### config.mk
export PLATFORM = asap7
export DESIGN_NAME = reg_write_queue
export DESIGN_NICKNAME = d
export VERILOG_FILES = /design/src/rtl/reg_write_queue.sv
export SDC_FILE = /design/constraint.sdc
export NUM_CORES = 1
export LEC_CHECK = 0
export ABC_CLOCK_PERIOD_IN_PS = 180
export BUFFER_PORTS_ARGS = -buffer_cell BUFx2_ASAP7_75t_R
export CAP_MARGIN = 40
export CELL_PAD_IN_SITES_DETAIL_PLACEMENT = 1
export CELL_PAD_IN_SITES_GLOBAL_PLACEMENT = 1
export CORE_MARGIN = 2
export CORE_UTILIZATION = 44
export CORNER = BC
export DETAILED_ROUTE_END_ITERATION = 8
export PLACE_DENSITY = 0.75
export RECOVER_POWER = 100
export SYNTH_ARGS = -nofsm -noshare
export SYNTH_HDL_FRONTEND = slang
export SYNTH_SLANG_ARGS = --single-unit
### constraint.sdc
# times in ps, capacitances in fF
create_clock -name clk -period 180 [get_ports clk]
set_clock_uncertainty 10 [all_clocks]
set_input_delay 18 -clock clk [delete_from_list [all_inputs] [get_ports clk]]
set_output_delay 18 -clock clk [all_outputs]
set_load 5 [all_outputs]
### src/rtl/reg_write_queue.sv
// Write-request FIFO feeding the 2-to-4 register-write demux with a registered sel/en/data triple.
// Optional REGQ_COALESCE_EN merges a push into the youngest stored entry when the addresses match.
module reg_write_queue #(
    parameter int DATA_W = 8,
    parameter int DEPTH  = 4
) (
    input  logic                     clk,
    input  logic                     reset_n,
    input  logic                     req_valid,
    output logic                     req_ready,
    input  logic [1:0]               req_addr,
    input  logic [DATA_W-1:0]        req_data,
    input  logic                     wr_stall,
    output logic                     wr_en,
    output logic [1:0]               wr_sel,
    output logic [DATA_W-1:0]        wr_data,
    output logic [$clog2(DEPTH):0]   count
);

    // state | meaning
    // IDLE  | nothing issued at the last edge (queue empty or consumer stalled)
    // ISSUE | head entry popped into the output register at the last edge
    typedef enum logic {IDLE = 1'b0, ISSUE = 1'b1} state_t;

    localparam int PW = $clog2(DEPTH);
    localparam int CW = PW + 1;
    localparam int EW = DATA_W + 2;

    logic [EW-1:0]     mem_q [DEPTH];
    logic [EW-1:0]     mem_d [DEPTH];
    logic [PW-1:0]     head_q, head_d;
    logic [PW-1:0]     tail_q, tail_d;
    logic [CW-1:0]     count_q, count_d;
    logic [1:0]        sel_q, sel_d;
    logic [DATA_W-1:0] data_q, data_d;
    state_t            state_q, state_d;

    logic pop, push, alloc, coal_hit, not_full;

`ifdef REGQ_COALESCE_EN
    logic [PW-1:0] youngest;
    assign youngest = tail_q - PW'(1);
    // The youngest entry cannot be merged into while it is leaving as the head.
    assign coal_hit = (count_q != '0)
                   && (mem_q[youngest][EW-1 -: 2] == req_addr)
                   && !(pop && (count_q == CW'(1)));
`else
    assign coal_hit = 1'b0;
`endif

    always_comb begin
        not_full  = count_q < CW'(DEPTH);
        pop       = (count_q != '0) && !wr_stall;
        state_d   = pop ? ISSUE : IDLE;
        req_ready = not_full || coal_hit;
        push      = req_valid && req_ready;
        alloc     = push && !coal_hit;

        mem_d = mem_q;
        if (push) begin
`ifdef REGQ_COALESCE_EN
            if (coal_hit) mem_d[youngest] = {req_addr, req_data};
            else          mem_d[tail_q]   = {req_addr, req_data};
`else
            mem_d[tail_q] = {req_addr, req_data};
`endif
        end

        head_d  = pop   ? head_q + PW'(1) : head_q;
        tail_d  = alloc ? tail_q + PW'(1) : tail_q;
        count_d = count_q + CW'(alloc) - CW'(pop);

        sel_d  = sel_q;
        data_d = data_q;
        if (pop) {sel_d, data_d} = mem_q[head_q];
    end

    always_ff @(posedge clk or negedge reset_n) begin
        if (!reset_n) begin
            mem_q   <= '{default: '0};
            head_q  <= '0;
            tail_q  <= '0;
            count_q <= '0;
            sel_q   <= '0;
            data_q  <= '0;
            state_q <= IDLE;
        end else begin
            mem_q   <= mem_d;
            head_q  <= head_d;
            tail_q  <= tail_d;
            count_q <= count_d;
            sel_q   <= sel_d;
            data_q  <= data_d;
            state_q <= state_d;
        end
    end

    assign wr_en   = (state_q == ISSUE);
    assign wr_sel  = sel_q;
    assign wr_data = data_q;
    assign count   = count_q;

endmodule

Word-level counts from Yosys, hierarchy flattened
Index checks and enable logic that the tools add are counted.
{"block": "op_classes", "add_sub_neg": 4, "n_lt_le_gt_ge": 4, "n_mux": 7, "bitwise_logic": 2, "n_reduce_logical": 5}
{"cell": "40-bit bitwise mux", "n": 1}
{"cell": "10-bit two-way mux", "n": 3}
{"cell": "10-bit binary-select mux with 2-bit select", "n": 1}
{"cell": "10-bit demux with 2-bit select", "n": 1}
{"cell": "3-bit greater-or-equal comparator, second input constant", "n": 2}
{"cell": "2-bit inverter with 3-bit output", "n": 2}
{"cell": "2-bit by 1-bit adder with 2-bit output, second input constant", "n": 2}
{"cell": "3-bit by 1-bit adder with 3-bit output", "n": 1}
{"cell": "1-bit logical AND", "n": 3}
{"cell": "3-bit by 1-bit < comparator with 1-bit output, second input constant", "n": 1}
{"cell": "3-bit < comparator, second input constant", "n": 1}
{"cell": "3-bit nonzero test", "n": 1}
{"cell": "3-bit by 1-bit subtractor with 3-bit output", "n": 1}
{"cell": "1-bit logical NOT", "n": 1}
{"cell": "1-bit two-way mux", "n": 1}
{"block": "totals", "reg_bits": 58, "out_inout_bits": 15, "word_cells": 32}

Logic depth before layout (Yosys ltp)
Gate-level depths: netlist (run 1).
{"block": "logic_depth", "depth_word": 6, "ltp_mapped": 8, "mapped_depth_nobuf": 6}

Worst setup path before layout (run 1)
Ideal clock, no wire load.
{"block": "synth_timing", "kind": "reg-to-reg", "from": "register count_q[2] (netlist: count[2])", "to": "register count_q[2] (netlist: count[2])", "setup_ps": 14.7, "arrival_ps": 195.1, "required_time_ps": 155.3, "slack_ps": -39.7, "stages_incl_launch_ff": 9, "n_path_buf": 2, "synth_period_minus_slack_ps": 219.7, "path_cell_list": "DFFASRHQNx1 -> BUFx6f -> AND2x4 -> BUFx3 -> OR2x2 -> AOI21x1 -> FAx1 -> MAJx2 -> INVx1"}
{"block": "synth_between", "elab_chain_cells": 4, "elab_cells_between_ends": 6, "classes_between": "add/sub: 2; order compare: 1; reduce/logical: 3"}
{"item": "start: declaration", "line_no": "33", "source": "logic [CW-1:0] count_q, count_d;"}
{"item": "start signal: assignment", "line_no": "91", "source": "count_q <= count_d;"}
{"item": "3-bit < comparator", "line_no": "52", "source": "not_full = count_q < CW'(DEPTH);"}
{"item": "1-bit logical AND", "line_no": "56", "source": "push = req_valid && req_ready;"}
{"item": "3-bit by 1-bit adder with 3-bit output", "line_no": "71", "source": "count_d = count_q + CW'(alloc) - CW'(pop);"}
{"item": "3-bit by 1-bit subtractor with 3-bit output (*)", "line_no": "71"}
{"item": "via count_d[2]", "line_no": "33"}
Mark *: on every way through the listed nets, which the timed path passes. The rest lies on a longest branch.
A chain may end at the register's enable or synchronous reset.

Final worst setup path (run 1)
{"block": "layout_timing", "from": "register tail_q[0]", "to": "register mem_q[36] (netlist name)"}
{"block": "layout_between", "elab_chain_cells": 6, "elab_cells_between_ends": 7, "classes_between": "order compare: 2; mux: 3; bitwise: 1; reduce/logical: 1"}
{"item": "start: declaration", "line_no": "32", "source": "logic [PW-1:0] tail_q, tail_d;"}
{"item": "start signal: assignment", "line_no": "90", "source": "tail_q <= tail_d;"}
{"item": "2-bit inverter with 3-bit output (implied by the code) (*)", "line_no": "65", "source": "mem_d[tail_q] = {req_addr, req_data};"}
{"item": "3-bit greater-or-equal comparator (implied by the code) or 3-bit by 1-bit < comparator with 1-bit output (tied branches)", "line_no": "65"}
{"item": "1-bit logical AND (implied by the code)", "line_no": "65"}
{"item": "10-bit two-way mux (implied by the code)", "line_no": "65"}
{"item": "10-bit demux with 2-bit select (*)", "line_no": "65"}
{"item": "40-bit bitwise mux (*)", "line_no": "65"}
{"item": "end signal: assignment", "line_no": "88", "source": "mem_q <= mem_d;"}
{"item": "end: declaration", "line_no": "29", "source": "logic [EW-1:0] mem_q [DEPTH];"}
Every way passes the cells marked *; elsewhere a longest branch is shown, timed or not.

==> results.tsv, run 1 <==
stage	metric	value	unit
clocking	Clock Sinks	58	
sta	unrepaired setup endpoints after global routing	yes	
clocking	Clock H-tree levels	3	
final_layout	commonest non-fill, non-tap cell in the layout	BUFx2	
final_layout	FILL cells	707	
power_and_ir_drop	leak pwr	25.42	nW
final_layout	share of layout cells above drive strength 1	0.3873	
final_layout	multi-input logic area	17.70	um2
global_route	GRT Overall Usage	0.06308	
placed_design	post-DP HPWL	691.4	um
floorplan	Chip Width	13.97	um
placed_design	PortBufs	28	
floorplan	Starting Density	0.4557	
yosys	#FFs+latches synth	58	
placed_design	worst slack, placed	-8.146	ps
sta	Max-slew headroom	0.7298	
routing	post-route ant nets	0	
global_route	pin count of the biggest net entering global routing	25	
placed_design	Post-DP Area	50.72	um2
clocking	Clock transition at path regs	21	ps
critical_path	CP cell instances	BUFx6f, AND4x1, BUFx6f, NOR2x1, AO21x2	
power_and_ir_drop	Max rail drop VDD	0.01293	V
final_layout	register area	21.99	um2
placed_design	placed insts	451	
routing	Routed WL per cell	1.988	um
yosys	Cells after Synth	293	
floorplan	row cnt	36	
power_and_ir_drop	Power, Total	2.878	mW
status	outcome	complete, no violations	
yosys	Async S/R FF share, synth	1.000	
floorplan	Die Area	195.2	um2
job	MaxCap Viol Count	0	
critical_path	Worst Path Max Fanout	15	
floorplan	Die Y	13.97	um
critical_path	Crit-path slowest cell	DFFASRHQNx1	
final_layout	area grow syn2layout	25.65	%
sta	period utilization	0.9828	
yosys	Synth Area per Inst	0.1494	um2
yosys	Syn Std Cell Area	43.77	um2
final_layout	diode count	0	
critical_path	Worst R2R End	mem_q[36]	
critical_path	critical path class	reg -> reg	
routing	vias after detailed routing	3163	
critical_path	Worst EP required	211	ps
final_layout	Post-Layout Cell Count	498	
floorplan	core region area	96.05	um2
clocking	Clock Path Buffers	2	
clocking	TritonCTS clock tree	done	
critical_path	R2R depth	5	
clocking	Clock Tree Root	BUFx2	
global_route	overflow left after global routing	0	
critical_path	Worst setup EP type	register	
global_route	vias in the first global route	2953	
sta	count of final setup violators	0	
routing	drt pass-1 iters	4	
sta	Final Hold Violating Endpoints	0	
worst_hold_path	Hold Crit Class	in -> reg	
final_layout	Finished Cell Area	55.00	um2
yosys	sequential share of the synthesized area	0.5023	
placed_design	GPL Wtd Cong	0.5573	
routing	Starting DRT DRC Count	65	
yosys	Syn. warnings	1	
final_layout	Layout Utilization	0.5726	
sta	worst hold slack	6.018	ps
routing	Vias/cell	6.351	
power_and_ir_drop	P per Cell Area	52320	nW/um2
critical_path	Crit path arrival time	208	ps
floorplan	I/O Pins	29	
clocking	CTS buffer count	9	
global_route	first-pass GRT wire length	1572	um
clocking	worst-skew pair later-pin latency	44	ps
sta	Worst Tran Pin Value	86.46	ps
critical_path	Max stage delay on crit path	61	ps
sta	Final Worst Setup Slack	3.092	ps
critical_path	reg-to-reg setup timing slack	3	ps
sta	Final min period	176.9	ps
sta	max-slew violations	0	
sta	highest clock rate	5653	MHz
worst_hold_path	min-delay src	req_addr[0]	
yosys	Netlist cell types	26	
yosys	Most used DFF post-synth	DFFASRHQNx1	
critical_path	crit start category	register	
sta	Total Neg Setup Slack	0	ps
routing	Residual DRC	0	
routing	drt total wl	990	um
worst_hold_path	hold endpoint	mem_q[38]	
critical_path	Crit path top cell by count	BUFx6f	
worst_hold_path	Hold Crit Depth	4	
final_layout	Final Net Count	436	
final_layout	commonest non-fill, non-tap cells in the layout	70 x BUFx2, 58 x DFFASRHQNx1, 58 x TIEHIx1	
critical_path	RR Startpoint	tail_q[0]	
==> worst max-delay path by stage <==
stage              start         to  cells after the start
6_report       tail_q[0]  mem_q[36]                      5
5_1_grt        tail_q[0]  mem_q[36]                      5
4_1_cts         count[2]   count[2]                      6
3_5_place_dp    count[2]  mem_q[12]                      4
3_3_place_gp    count[2]  mem_q[12]                      4
2_1_floorplan   count[2]   count[2]                      8
==> state kept, by name (all words and copies together) (netlist names) <==
name / cells
count: 3
head_q: 2
mem_q: 40
tail_q: 2
wr_data: 8
wr_en: 1
wr_sel: 2
==> layer usage <==
metal  vias up  wire, um  global-route usage
M1        1166         -                   -
M2        1803       387              0.1491
M3         165       478              0.1209
M4          29        94             0.01637
M5           0        30             0.02131
M6           0         0                   0
M7           -         0                   0
==> power breakdown <==
part           switching, mW  internal, mW
sequential             0.164         0.842
combinational          0.739         0.723
clock                  0.176         0.234
total                   1.08          1.80
==> logic make-up after synthesis <==
| group | synth area share |
|---|---|
| flip-flops | 0.5023 |
| other | 0.0009993 |
| AO/OA/AOI/OAI | 0.2042 |
| buffers and inverters | 0.09793 |
| AND/OR/NAND/NOR | 0.1686 |
| XOR/XNOR | 0.01832 |
| adder cells (fa/ha/maj) | 0.007662 |
==> what timing repair did <==
item                                    in CTS  in global routing
endpoints found under the setup margin      22                  4
hold buffers                                28                  1
resized for setup                            4                  0
setup buffers                                1                  1
hold endpoints to repair                    61                  1
pin swaps                                    2                  4
==> critical path, delay by kind of cell (launching register included) <==
kind                   cells  cell delay, ps
AOI/OAI and AO/OA          1              18
and+or+nand+nor            2              36
buffers and inverters      2              41
DFF                        1              61
==> synth_stat cells (7+ instances only) <==
cell type     n  area [um2]
OA21x2       14       1.429
AO21x1       16       1.400
OA31x2       10       2.187
INVx1        52       2.274
DFFASRHQNx1  58       21.99
AO21x2       11       1.123
NAND2x1      34       2.974
OR4x1        11       1.123
BUFx3         7      0.6124
NOR2x1       10      0.8748
AND3x1       11      0.9623
AND4x1       11       1.123
OA211x2      20       2.333
BUFx2         8      0.5832
==> layout make-up <==
| cell class | count | share of cell area |
|---|---|---|
| clock buffer | 16 | 0.03340 |
| inverter | 52 | 0.04136 |
| multi-input combinational | 161 | 0.3218 |
| sequential | 58 | 0.3998 |
| tap | 72 | 0.03818 |
| tie | 58 | 0.04613 |
| timing repair buffer | 81 | 0.1193 |
Note: power is estimated with default switching activity, not from simulation.
==> run 2: changes to the inputs <==
CORE_UTILIZATION = 45   (was 44)
CTS_BUF_LIST = BUFx4_ASAP7_75t_R   (was default)
PLACE_DENSITY = 0.76   (was 0.75)
==> results.tsv, run 2 (synthesized netlist as in run 1, its figures left out) <==
stage	metric	value	unit
status	outcome	complete, no violations	
routing	vias after detailed routing	3078	
clocking	Clock Path Buffers	2	
power_and_ir_drop	Power, Total	2.761	mW
floorplan	Die Area	192.2	um2
sta	max-slew violations	0	
sta	Worst Tran Pin Value	170.3	ps
critical_path	reg-to-reg setup timing slack	4	ps
placed_design	placed insts	445	
final_layout	share of layout cells above drive strength 1	0.3741	
sta	highest clock rate	5692	MHz
sta	Max-slew headroom	0.4678	
power_and_ir_drop	P per Cell Area	51450	nW/um2
critical_path	critical path class	reg -> reg	
final_layout	diode count	0	
critical_path	Worst setup EP type	register	
routing	Starting DRT DRC Count	75	
global_route	overflow left after global routing	0	
clocking	TritonCTS clock tree	done	
critical_path	Crit path arrival time	196	ps
critical_path	Worst Path Max Fanout	12	
placed_design	worst slack, placed	0.8215	ps
clocking	Clock H-tree levels	3	
sta	Final Worst Setup Slack	4.304	ps
placed_design	post-DP HPWL	669.3	um
floorplan	I/O Pins	29	
critical_path	Max stage delay on crit path	52	ps
final_layout	commonest non-fill, non-tap cells in the layout	58 x DFFASRHQNx1, 58 x TIEHIx1, 57 x BUFx2	
worst_hold_path	Hold Crit Class	in -> reg	
final_layout	Post-Layout Cell Count	487	
final_layout	Final Net Count	428	
placed_design	Post-DP Area	50.26	um2
clocking	Clock transition at path regs	15	ps
critical_path	family with the most delay on the worst path	flip-flops	
final_layout	Largest Register	mem_q	
floorplan	Starting Density	0.4739	
critical_path	worst path bufs/invs	2	
floorplan	Chip Width	13.86	um
global_route	vias in the first global route	2883	
global_route	first-pass GRT wire length	1497	um
sta	Final Hold Violating Endpoints	0	
floorplan	Die Y	13.86	um
global_route	pin count of the biggest net entering global routing	46	
floorplan	core region area	92.36	um2
placed_design	GPL Wtd Cong	0.5642	
critical_path	crit start category	register	
routing	post-route ant nets	0	
routing	Routed WL per cell	1.938	um
floorplan	row cnt	35	
final_layout	area grow syn2layout	22.62	%
routing	Residual DRC	0	
routing	drt total wl	944	um
routing	drt pass-1 iters	4	
power_and_ir_drop	Max rail drop VDD	0.01242	V
clocking	worst-skew pair later-pin latency	45	ps
power_and_ir_drop	leak pwr	24.27	nW
sta	period utilization	0.9761	
final_layout	max reg flops	40	
routing	Vias/cell	6.320	
sta	unrepaired setup endpoints after global routing	no	
critical_path	Worst EP required	201	ps
clocking	Clock Sinks	58	
global_route	GRT Overall Usage	0.05971	
job	MaxCap Viol Count	0	
sta	Final min period	175.7	ps
placed_design	PortBufs	28	
final_layout	Finished Cell Area	53.67	um2
sta	count of final setup violators	0	
clocking	CTS buffer count	9	
critical_path	Crit-path slowest cell	DFFASRHQNx1	
clocking	Clock Tree Root	BUFx4	
critical_path	CP cell instances	BUFx3, NAND2x1, BUFx2, OR4x1, OA21x2	
[run 2: area by class of cell]
type / count / area [um2]
Fill cell: 680 / 38.70
Sequential cell: 58 / 21.99
Multi-Input combinational cell: 161 / 17.70
Timing Repair Buffer: 73 / 5.817
Tie cell: 58 / 2.537
Inverter: 52 / 2.274
Tap cell: 70 / 2.041
Clock buffer: 10 / 1.021
Clock inverter: 5 / 0.2916
[run 2: metal layers]
metal / up-vias / share of wire / routed length, um / GRT usage
M3: 167 / 0.46 / 435 / 0.1112
M2: 1735 / 0.42 / 392 / 0.1450
M7: - / 0 / 0 / 0
M4: 27 / 0.095 / 90 / 0.01909
M1: 1149 / - / - / -
M6: 0 / 0 / 0 / 0
M5: 0 / 0.026 / 25 / 0.01766
[run 2: report_power, final]
group / switching, mW / leakage [nW] / internal, mW / total (mW)
Combinational: 0.732 / 16.5 / 0.700 / 1.43
Clock: 0.174 / 0.924 / 0.141 / 0.315
Sequential: 0.167 / 6.83 / 0.846 / 1.01
Total: 1.07 / 24.3 / 1.69 / 2.76
[run 2: repair_timing]
item / 4_1_cts / 5_1_grt
resized for setup: 2 / 4
hold endpoints to repair: 43 / 1
gates cloned: 0 / 0
pin swaps: 0 / 2
setup buffers: 0 / 1
hold buffers: 25 / 1
setup endpoints to repair: 15 / 9
[run 2: path summary, 6_finish.rpt]
kind	from	to	cells after the start
setup reg to reg	count[2]	mem_q[3]	5
min in group asynchronous	reset_n	mem_q[30]	4
hold reg to reg	mem_q[13]	mem_q[13]	1
max in group asynchronous	reset_n	mem_q[24]	4
hold / removal	req_data[6]	mem_q[16]	4
setup / recovery	count[2]	mem_q[3]	5
[run 2: per-stage QoR]
step / utilization / hold slack (ps) / TNS (ps)
2_1_floorplan: - / -8.904 / -77.37
3_3_place_gp: 0.5441 / 13.28 / 0
3_5_place_dp: 0.5441 / 13.67 / 0
4_1_cts: 0.5784 / 0.01365 / 0
5_1_grt: 0.5811 / 0.4566 / 0
6_report: 0.5811 / 0.7516 / 0
[run 2: worst reg2reg max path: cells and delay by family, from the launching register on]
family | cells | stage delay, ps
DFF | 1 | 52
buffers and inverters | 2 | 51
and+or+nand+nor | 2 | 33
AOI/OAI and AO/OA | 1 | 16
==> run 3: changes to the inputs <==
ABC_CLOCK_PERIOD_IN_PS = 210   (was 180)
CORE_UTILIZATION = 54   (was 45)
PLACE_DENSITY = 0.86   (was 0.76)
clock period = 210 ps   (was 180 ps; I/O delays follow)
==> results.tsv, run 3 (synthesized netlist as in run 1, its figures left out) <==
stage	metric	value	unit
critical_path	RR Startpoint	count[2]	
routing	Residual DRC	0	
sta	Worst Tran Pin Value	105.9	ps
power_and_ir_drop	Max rail drop VDD	0.01378	V
sta	Final min period	200.3	ps
final_layout	Final Net Count	422	
final_layout	Finished Cell Area	52.56	um2
worst_hold_path	Hold Crit Class	in -> reg	
clocking	Clock Path Buffers	2	
clocking	Clock Sinks	58	
final_layout	share of layout cells above drive strength 1	0.3592	
power_and_ir_drop	P per Cell Area	44370	nW/um2
status	outcome	complete, no violations	
routing	post-route ant nets	0	
routing	drt total wl	924	um
sta	count of final setup violators	0	
critical_path	reg-to-reg setup timing slack	10	ps
placed_design	post-DP HPWL	642.7	um
sta	Final Worst Setup Slack	9.662	ps
floorplan	Die Y	13.00	um
final_layout	Post-Layout Cell Count	476	
routing	vias after detailed routing	3094	
clocking	Clock H-tree levels	3	
clocking	Clock transition at path regs	16	ps
sta	period utilization	0.9540	
worst_hold_path	Hold Crit Depth	4	
critical_path	Worst Path Max Fanout	12	
global_route	first-pass GRT wire length	1519	um
floorplan	I/O Pins	29	
global_route	pin count of the biggest net entering global routing	43	
critical_path	critical path class	reg -> reg	
power_and_ir_drop	Power, Total	2.332	mW
floorplan	row cnt	32	
critical_path	Worst setup EP type	register	
placed_design	placed insts	436	
critical_path	R2R depth	4	
critical_path	crit start category	register	
floorplan	Die Area	169.1	um2
floorplan	core region area	76.98	um2
critical_path	Worst EP required	231	ps
routing	Routed WL per cell	1.941	um
sta	highest clock rate	4992	MHz
critical_path	Crit path arrival time	221	ps
critical_path	Worst R2R End	mem_q[5]	
final_layout	Largest Register	mem_q	
final_layout	area grow syn2layout	20.09	%
sta	Max-slew headroom	0.6689	
final_layout	max reg flops	40	
clocking	Post-CTS Setup Bufs	0	
placed_design	worst slack, placed	19.69	ps
placed_design	GPL Wtd Cong	0.5558	
clocking	TritonCTS clock tree	done	
final_layout	Layout Utilization	0.6828	
clocking	Clock Tree Root	BUFx4	
job	MaxCap Viol Count	0	
critical_path	beginning of the critical path	count[2]	
global_route	overflow left after global routing	0	
clocking	CTS buffer count	9	
routing	Vias/cell	6.500	
clocking	worst-skew pair later-pin latency	45	ps
floorplan	Starting Density	0.5686	
power_and_ir_drop	leak pwr	23.33	nW
global_route	GRT Overall Usage	0.07049	
sta	worst hold slack	2.404	ps
sta	max-slew violations	0	
final_layout	diode count	0	
sta	unrepaired setup endpoints after global routing	no	
routing	Starting DRT DRC Count	110	
placed_design	PortBufs	28	
critical_path	Critical path destination	mem_q[5]	
final_layout	commonest non-fill, non-tap cells in the layout	58 x DFFASRHQNx1, 58 x TIEHIx1, 58 x BUFx2	
sta	Total Neg Setup Slack	0	ps
placed_design	Post-DP Area	49.59	um2
routing	drt pass-1 iters	3	
global_route	vias in the first global route	3014	
floorplan	Chip Width	13.00	um
sta	Final Hold Violating Endpoints	0	
run 3: worst min-delay path by stage:
stage                            to   startpoint  slack [ps]
after CTS                 mem_q[19]      reset_n           1
after global placement    mem_q[19]      reset_n           7
after floorplan            count[0]      reset_n          -6
after detailed placement  mem_q[19]      reset_n           8
after global routing      mem_q[14]  req_data[4]           2
final                     mem_q[10]  req_data[0]           2
run 3: critical path, cell delays in order (launching register included):
cell	delay [ps]
DFFASRHQNx1	54
AND2x2	25
BUFx3	23
AND3x1	45
OA21x2	25
run 3: layer usage:
layer / global-route usage / wire (um) / vias to the layer above / share of wire
M3: 0.1418 / 456 / 189 / 0.49
M7: 0 / 0 / - / 0
M6: 0 / 0 / 0 / 0
M4: 0.01832 / 97 / 22 / 0.10
M5: 0.02365 / 25 / 0 / 0.027
M1: - / - / 1138 / -
M2: 0.1597 / 345 / 1745 / 0.37
run 3: cell type report:
class                      instances  area [um2]
tie                               58       2.537
timing repair buffer              67       5.074
multi-input combinational        161       17.45
fill                             609       24.42
tap                               64       1.866
clock inverter                     7      0.4520
sequential                        58       21.99
clock buffer                       9      0.9185
inverter                          52       2.274
run 3: report_power, final:
group	internal, mW	switching [mW]	total, mW
sequential	0.724	0.137	0.861
combinational	0.570	0.624	1.19
clock	0.115	0.163	0.277
run 3: repair_timing:
item / in CTS / in global routing
resized for setup: 0 / 0
hold endpoints to repair: 88 / 0
hold buffers: 24 / 0
